[config.mk]
export PLATFORM = asap7
export DESIGN_NAME = analog_status_poller_flat
export DESIGN_NICKNAME = d
export VERILOG_FILES = /design/src/rtl/analog_status_poller_if.sv /design/src/rtl/analog_status_poller.sv /design/src/flat_wrapper.sv
export SDC_FILE = /design/constraint.sdc
export NUM_CORES = 1
export LEC_CHECK = 0
export ABC_AREA = 1
export BUFFER_PORTS_ARGS = -buffer_cell BUFx3_ASAP7_75t_R
export CAP_MARGIN = 0
export CORE_ASPECT_RATIO = 0.6
export CORE_MARGIN = 2
export CORE_UTILIZATION = 34
export CORNER = TC
export DETAILED_ROUTE_END_ITERATION = 7
export GPL_TIMING_DRIVEN = 0
export RECOVER_POWER = 100
export REMOVE_ABC_BUFFERS = 1
export SYNTH_ARGS = -nofsm -noshare
export SYNTH_HDL_FRONTEND = slang
export SYNTH_SLANG_ARGS = --single-unit
[constraint.sdc]
# times in ps, capacitances in fF
create_clock -name clk_in -period 385 [get_ports clk_in]
set_input_delay 19.25 -clock clk_in [delete_from_list [all_inputs] [get_ports clk_in]]
set_output_delay 19.25 -clock clk_in [all_outputs]
set_load 5 [all_outputs]
[src/rtl/analog_status_poller_if.sv]
// APB connection between the analog status poller (master) and the analog status slave.
interface analog_status_poller_if #(
  parameter int ADDR_W = 16
);
  logic [ADDR_W-1:0] PADDR;
  logic              PSEL;
  logic              PENABLE;
  logic              PWRITE;
  logic [31:0]       PWDATA;
  logic [3:0]        PSTRB;
  logic [31:0]       PRDATA;
  logic              PREADY;
  logic              PSLVERR;

  modport master (
    output PADDR, PSEL, PENABLE, PWRITE, PWDATA, PSTRB,
    input  PRDATA, PREADY, PSLVERR
  );

  modport slave (
    input  PADDR, PSEL, PENABLE, PWRITE, PWDATA, PSTRB,
    output PRDATA, PREADY, PSLVERR
  );
endinterface

[src/rtl/analog_status_poller.sv]
// Periodic APB read-only scanner that keeps a shadow copy of each analog status word.
// Define ANALOG_POLL_TIMEOUT_EN to add a 255-cycle PREADY watchdog on each access.
module analog_status_poller #(
  parameter int              NUM_CH    = 4,
  parameter int              ADDR_W    = 16,
  parameter int              PERIOD_W  = 16,
  parameter logic [ADDR_W-1:0] BASE_ADDR = 16'h0000
) (
  input  logic                  clk_in,
  input  logic                  reset_n,
  input  logic                  enable,
  input  logic [PERIOD_W-1:0]   period,
  input  logic [NUM_CH-1:0]     ch_mask,
  input  logic                  irq_clear,
  analog_status_poller_if.master apb,
  output logic [NUM_CH*32-1:0]  shadow_data,
  output logic [NUM_CH-1:0]     shadow_valid,
  output logic                  change_irq,
  output logic                  err_irq,
  output logic [$clog2(NUM_CH)-1:0] err_ch,
  output logic                  busy,
  output logic                  scan_done
);

  localparam int CH_W = $clog2(NUM_CH);

  typedef enum logic [1:0] {IDLE, SETUP, ACCESS, GAP} state_t;

  state_t              state;
  logic [CH_W-1:0]     ch_idx;
  logic [PERIOD_W-1:0] timer;
  logic [CH_W:0]       first_sel;
  logic [CH_W:0]       next_sel;
  logic                xfer_done;
  logic                xfer_ok;
  logic                timed_out;

  // MSB flags that a masked channel at or above 'from' exists; low bits give the lowest one.
  function automatic logic [CH_W:0] pick_ch(input logic [NUM_CH-1:0] mask, input int from);
    logic [CH_W:0] sel;
    sel = '0;
    for (int i = NUM_CH - 1; i >= 0; i--)
      if (i >= from && mask[i]) sel = {1'b1, CH_W'(i)};
    return sel;
  endfunction

  function automatic logic [ADDR_W-1:0] ch_addr(input logic [CH_W-1:0] ch);
    return BASE_ADDR + (ADDR_W'(ch) << 2);
  endfunction

  assign first_sel = pick_ch(ch_mask, 0);
  assign next_sel  = pick_ch(ch_mask, int'(ch_idx) + 1);

`ifdef ANALOG_POLL_TIMEOUT_EN
  logic [7:0] wd_cnt;
  assign timed_out = (state == ACCESS) && !apb.PREADY && (wd_cnt == 8'd254);
`else
  assign timed_out = 1'b0;
`endif

  assign xfer_done = (state == ACCESS) && (apb.PREADY || timed_out);
  assign xfer_ok   = apb.PREADY && !apb.PSLVERR;

  assign apb.PWRITE = 1'b0;
  assign apb.PWDATA = '0;
  assign apb.PSTRB  = '0;

  // The timer loads period-1 so scan start decisions are exactly 'period' cycles apart.
  always_ff @(posedge clk_in or negedge reset_n) begin
    if (!reset_n) begin
      state        <= IDLE;
      ch_idx       <= '0;
      timer        <= '0;
      apb.PADDR    <= '0;
      apb.PSEL     <= 1'b0;
      apb.PENABLE  <= 1'b0;
      shadow_data  <= '0;
      shadow_valid <= '0;
      change_irq   <= 1'b0;
      err_irq      <= 1'b0;
      err_ch       <= '0;
      busy         <= 1'b0;
      scan_done    <= 1'b0;
`ifdef ANALOG_POLL_TIMEOUT_EN
      wd_cnt       <= '0;
`endif
    end else begin
      scan_done <= 1'b0;
      if (timer != '0) timer <= timer - PERIOD_W'(1);
      if (irq_clear) begin
        change_irq <= 1'b0;
        err_irq    <= 1'b0;
        err_ch     <= '0;
      end
      case (state)
        IDLE: begin
          if (enable && timer == '0) begin
            timer <= (period == '0) ? '0 : period - PERIOD_W'(1);
            if (first_sel[CH_W]) begin
              ch_idx    <= first_sel[CH_W-1:0];
              apb.PADDR <= ch_addr(first_sel[CH_W-1:0]);
              apb.PSEL  <= 1'b1;
              busy      <= 1'b1;
              state     <= SETUP;
            end else begin
              scan_done <= 1'b1;
            end
          end
        end
        SETUP: begin
          apb.PENABLE <= 1'b1;
          state       <= ACCESS;
`ifdef ANALOG_POLL_TIMEOUT_EN
          wd_cnt      <= '0;
`endif
        end
        ACCESS: begin
`ifdef ANALOG_POLL_TIMEOUT_EN
          if (!apb.PREADY) wd_cnt <= wd_cnt + 8'd1;
`endif
          if (xfer_done) begin
            if (xfer_ok) begin
              if (shadow_valid[ch_idx] && shadow_data[{ch_idx, 5'd0} +: 32] != apb.PRDATA)
                change_irq <= 1'b1;
              shadow_data[{ch_idx, 5'd0} +: 32] <= apb.PRDATA;
              shadow_valid[ch_idx]              <= 1'b1;
            end else begin
              err_irq <= 1'b1;
              err_ch  <= ch_idx;
            end
            apb.PSEL    <= 1'b0;
            apb.PENABLE <= 1'b0;
            if (enable) begin
              state <= GAP;
            end else begin
              state <= IDLE;
              busy  <= 1'b0;
              timer <= '0;
            end
          end
        end
        GAP: begin
          if (!enable) begin
            state <= IDLE;
            busy  <= 1'b0;
            timer <= '0;
          end else if (next_sel[CH_W]) begin
            ch_idx    <= next_sel[CH_W-1:0];
            apb.PADDR <= ch_addr(next_sel[CH_W-1:0]);
            apb.PSEL  <= 1'b1;
            state     <= SETUP;
          end else begin
            state     <= IDLE;
            busy      <= 1'b0;
            scan_done <= 1'b1;
          end
        end
        default: state <= IDLE;
      endcase
    end
  end

endmodule
[src/flat_wrapper.sv]
// flat-port wrapper written by rule: the top's interface ports become plain ports
module analog_status_poller_flat 
#(
  parameter int              NUM_CH    = 4,
  parameter int              ADDR_W    = 16,
  parameter int              PERIOD_W  = 16,
  parameter logic [ADDR_W-1:0] BASE_ADDR = 16'h0000
)
  (clk_in, reset_n, enable, period, ch_mask, irq_clear, shadow_data, shadow_valid, change_irq, err_irq, err_ch, busy, scan_done, apb_PADDR, apb_PSEL, apb_PENABLE, apb_PWRITE, apb_PWDATA, apb_PSTRB, apb_PRDATA, apb_PREADY, apb_PSLVERR);
  analog_status_poller_if #(.ADDR_W(ADDR_W)) apb_i ();
  input  logic clk_in;
  input  logic reset_n;
  input  logic enable;
  input  logic [PERIOD_W-1:0] period;
  input  logic [NUM_CH-1:0] ch_mask;
  input  logic irq_clear;
  output logic [NUM_CH*32-1:0] shadow_data;
  output logic [NUM_CH-1:0] shadow_valid;
  output logic change_irq;
  output logic err_irq;
  output logic [$clog2(NUM_CH)-1:0] err_ch;
  output logic busy;
  output logic scan_done;
  output wire logic [$bits(apb_i.PADDR)-1:0] apb_PADDR;
  output wire logic [$bits(apb_i.PSEL)-1:0] apb_PSEL;
  output wire logic [$bits(apb_i.PENABLE)-1:0] apb_PENABLE;
  output wire logic [$bits(apb_i.PWRITE)-1:0] apb_PWRITE;
  output wire logic [$bits(apb_i.PWDATA)-1:0] apb_PWDATA;
  output wire logic [$bits(apb_i.PSTRB)-1:0] apb_PSTRB;
  input wire logic [$bits(apb_i.PRDATA)-1:0] apb_PRDATA;
  input wire logic [$bits(apb_i.PREADY)-1:0] apb_PREADY;
  input wire logic [$bits(apb_i.PSLVERR)-1:0] apb_PSLVERR;
  assign apb_PADDR = apb_i.PADDR;
  assign apb_PSEL = apb_i.PSEL;
  assign apb_PENABLE = apb_i.PENABLE;
  assign apb_PWRITE = apb_i.PWRITE;
  assign apb_PWDATA = apb_i.PWDATA;
  assign apb_PSTRB = apb_i.PSTRB;
  assign apb_i.PRDATA = apb_PRDATA;
  assign apb_i.PREADY = apb_PREADY;
  assign apb_i.PSLVERR = apb_PSLVERR;
  analog_status_poller #(.NUM_CH(NUM_CH), .ADDR_W(ADDR_W), .PERIOD_W(PERIOD_W), .BASE_ADDR(BASE_ADDR)) u_core (.clk_in(clk_in), .reset_n(reset_n), .enable(enable), .period(period), .ch_mask(ch_mask), .irq_clear(irq_clear), .apb(apb_i), .shadow_data(shadow_data), .shadow_valid(shadow_valid), .change_irq(change_irq), .err_irq(err_irq), .err_ch(err_ch), .busy(busy), .scan_done(scan_done));
endmodule
==> key figures <==
Setup path
  – CP arrival: ~430 ps
  – Kind of critical path: register to register
  – Reg-to-Reg End: u_core.shadow_data[10]
  – Crit path to: u_core.shadow_data[10]
  – Instance count on the critical path: 10
  – CP Data Required Time: about 440 ps
  – Worst path max stage delay: approximately 66 ps
  – Worst r2r src: u_core.state[0]
  – Crit path max-delay family: buffers and inverters
  – CP bufs+invs: 5
  – CP endpoint kind: register
  – Startpoint Class: register
  – Critical Path Start: u_core.state[0]
  – Flop-to-flop setup slack: around 17 ps
  – Critical-path cell list: INVx2 > NOR2x2 > NAND2x2 > NOR2x2 > BUFx10 > AND2x2 > INVx1 > BUFx6f > BUFx10 > AO21x1
  – Reg2reg path depth: 10
  – CP max-delay cell: DFFASRHQNx1
  – Critical Path Fanout Max: 14

Timing
  – RSZ-0062 raised after global routing: false
  – Clk_skew: between 7 and 8 ps
  – Max Clock Freq: approximately 2.7 GHz
  – Worst-Margin Slew: approximately 300 ps
  – Setup-failing EPs final: 0
  – Minimum clock period: 368.3 ps
  – Final hold violations: 0
  – Hold Slack: about 5.8 ps
  – Final period utilization: a little over nine tenths
  – Slew Limit Fails: 0
  – Slew headroom: 4.309%

Clock tree
  – Maximum clock path buffer count: 2
  – Clock slew at reported path FFs: about 14 ps
  – Root buf cell: BUFx8
  – Sink Count: 160
  – Clock latency on the worst-skew pair: 81 ps
  – Cts bufs inserted: 17
  – CTS tree: built
  – H-tree lvl count: 4

Die
  – I/O pin cnt: between 200 and 300
  – Initial Util: about a third
  – Core area: between 400 and 500 sq um
  – Die area: 655.2 sq um
  – Die width: approximately 32 um
  – # rows: approximately 60
  – Die Height: approximately 21 um

Cells and area
  – Nets@finish: around 1800
  – Area grow syn2layout: 30.17%
  – Util after Layout: roughly 45%
  – Fraction of layout cells with a size suffix above 1: about a third
  – ANT cells: 0

Outcome
  – Outcome: finished clean

Global routing
  – First-pass GRT wire length: approximately 6400 um
  – GR Util All Layers: 7.828%
  – Vias in the first global route: roughly 11000
  – Gr ovfl total: 0
  – Pin count of the biggest net entering global routing: between 70 and 80

Place
  – Port bufs: between 150 and 200
  – Global placement routability congestion: ~0.54
  – Post-DP HPWL: a little over 3000 um

Yosys
  – Cell Area, Synth: roughly 160 sq um
  – Syn Inst Count: roughly 1200
  – Dominant synthesized flop cell: DFFASRHQNx1
  – YS warnings: 1
  – Yosys cell types: 42
  – Share of synthesized registers carrying an async set or reset: between 90% and 100%
  – FF+latch count, synth: 160
  – Avg Cell Area, Syn: around 0.13 sq um
  – Register area share after synthesis: around two fifths

Power and ir drop
  – Switching Fraction: a little under a third
  – Cell-internal power: 862.4 uW
  – Clk network pwr share: roughly 46%
  – Pleak: ~0.2 uW
  – P_sw: 381.6 uW
  – Reg power frac: 34.7%
  – VDD IR max: ~0.0038 V
  – Pwr Total: roughly 1200 uW
  – Pwr dens: between 6000 and 7000 nW/um^2
  – Part of the power in combinational logic: 19.3%

Route
  – M3 wire len: 2004 um
  – M4 Wirelength: approximately 500 um
  – DRC Markers: 0
  – Antenna viol nets, final: 0
  – Post-Route WL: 4385 um
  – Total number of vias: around 12000
  – M2 WL: approximately 1700 um
  – DR pass1 iterations: 4
  – DRT iter0 DRCs: 260
  – Via-to-Cell Ratio: 6.342
  – Drt wl/cell: roughly 2.3 um

Min path
  – Hold crit path type: primary input to register

Run
  – Max Cap Viol: 0
[cell families after synthesis]
family	synth area share [%]
buffers and inverters	13.00
and+or+nand+nor	26.15
xor gates and xnor gates	4.366
other	0.05573
DFF	38.64
AOI/OAI and AO/OA	17.79
[power by group through the flow]
stage / logic [uW] / clock network [uW] / registers [uW]
2_1_floorplan: 156 / 0 / 439
3_3_place_gp: 204 / 0 / 443
3_5_place_dp: 211 / 0 / 439
4_1_cts: 243 / 580 / 431
5_1_grt: 252 / 596 / 432
6_report: 240 / 573 / 431
[how the worst min path moves through the flow]
stage	slack, ps	cells past startpoint	end	start
after CTS	0.6	6	u_core.timer[8]	period[8]
final	6	5	u_core.timer[11]	period[11]
after global placement	49	2	u_core.shadow_data[59]	apb_PRDATA[27]
after global routing	2	6	u_core.timer[8]	period[8]
after floorplan	-2	0	u_core.apb.PADDR[2]	reset_n
after detailed placement	43	2	u_core.shadow_data[45]	reset_n
[per-layer routing]
| metal | global-route usage (%) | vias to the layer above | part of all wire [%] |
|---|---|---|---|
| M7 | 0 | - | 0 |
| M6 | 0 | 0 | 0 |
| M5 | 2.143 | 2 | 4.0 |
| M4 | 3.433 | 200 | 12 |
| M3 | 14.73 | 783 | 46 |
| M2 | 18.20 | 6719 | 39 |
| M1 | - | 4606 | - |
[state kept, by name, summed over array words and instances, names as in the netlist]
register and flops:
u_core.apb.PENABLE 1, u_core.state 2, u_core.err_irq 1, u_core.timer 16, u_core.busy 1, u_core.apb.PSEL 1, u_core.shadow_valid 4, u_core.change_irq 1
u_core.apb.PADDR 2, u_core.err_ch 2, u_core.shadow_data 128, u_core.scan_done 1
[repair_timing]
item	CTS	global route
hold buffers	178	0
pin swaps	3	26
cloned	0	3
endpoints found under the hold margin	218	0
setup buffers	9	14
setup endpoints to repair	109	40
[synth_stat cells (2+ instances only)]
library cell | n | area [sq um]
BUFx5 | 2 | 0.2333
NAND3x1 | 8 | 1.283
AND2x2 | 20 | 1.750
OAI21x1 | 83 | 9.681
NOR2x1 | 250 | 21.87
OAI22x1 | 9 | 1.312
BUFx12f | 12 | 3.149
OR2x2 | 3 | 0.2624
AO21x1 | 150 | 13.12
XNOR2x2 | 5 | 0.8019
XOR2x2 | 17 | 2.726
NOR2x2 | 21 | 3.062
BUFx3 | 11 | 0.9623
INVx2 | 4 | 0.2333
OA21x2 | 5 | 0.5103
BUFx6f | 11 | 1.604
INVx1 | 188 | 8.223
XOR2x1 | 19 | 3.324
NAND2x1 | 78 | 6.823
AND2x4 | 2 | 0.2916
AND3x1 | 48 | 4.199
AOI21x1 | 20 | 2.333
OR3x1 | 5 | 0.4374
BUFx4f | 5 | 0.5832
DFFASRHQNx1 | 160 | 60.65
OA211x2 | 3 | 0.3499
BUFx2 | 66 | 4.811
NAND2x2 | 4 | 0.5832
AO32x1 | 2 | 0.2333
[through the flow]
stage | worst slack, ps | TNS, ps | instance area (sq um) | cells
3_5_place_dp | -100.9 | -4370 | 183.5 | 1710
2_1_floorplan | -468.7 | -52732 | 154.6 | 1325
6_report | 16.67 | 0 | 204.3 | 1941
4_1_cts | 0.03600 | 0 | 205.0 | 1928
3_3_place_gp | -715.4 | -83437 | 176.4 | 1677
5_1_grt | 4.356 | 0 | 204.3 | 1941
[cells in the final DEF (no fill, tap or decap), types with 5 or more instances in the layout]
cell type	count
AOI21x1	20
BUFx2	327
NOR2x2	34
TIELOx1	51
BUFx6f	10
NOR2x1	237
OR3x1	5
INVx1	189
TIEHIx1	160
OAI22x1	9
NAND3x1	8
OA21x2	5
XNOR2x2	5
AND2x2	19
AO21x1	151
AND3x1	48
XOR2x1	19
BUFx16f	17
NAND2x1	79
BUFx10	14
INVx3	6
BUFx3	71
XOR2x2	17
BUFx12f	7
OAI21x1	83
DFFASRHQNx1	160
[worst reg2reg max path: cells and delay by family, from the launching register on]
family,cells,stage delay [ps]
buffers and inverters,5,162
and+or+nand+nor,4,83
AOI/OAI and AO/OA,1,36
DFF,1,66
[cell type report]
type | instances | area [sq um]
Clock inverter | 11 | 1.152
Tie cell | 211 | 9.229
Sequential cell | 160 | 60.65
Inverter | 195 | 9.229
Timing Repair inverter | 3 | 0.6707
Clock buffer | 20 | 5.919
Multi-Input combinational cell | 759 | 76.56
Tap cell | 153 | 4.461
Fill cell | 2416 | 251.0
Timing Repair Buffer | 429 | 36.45
No activity file was read; power rests on OpenSTA's default activity.
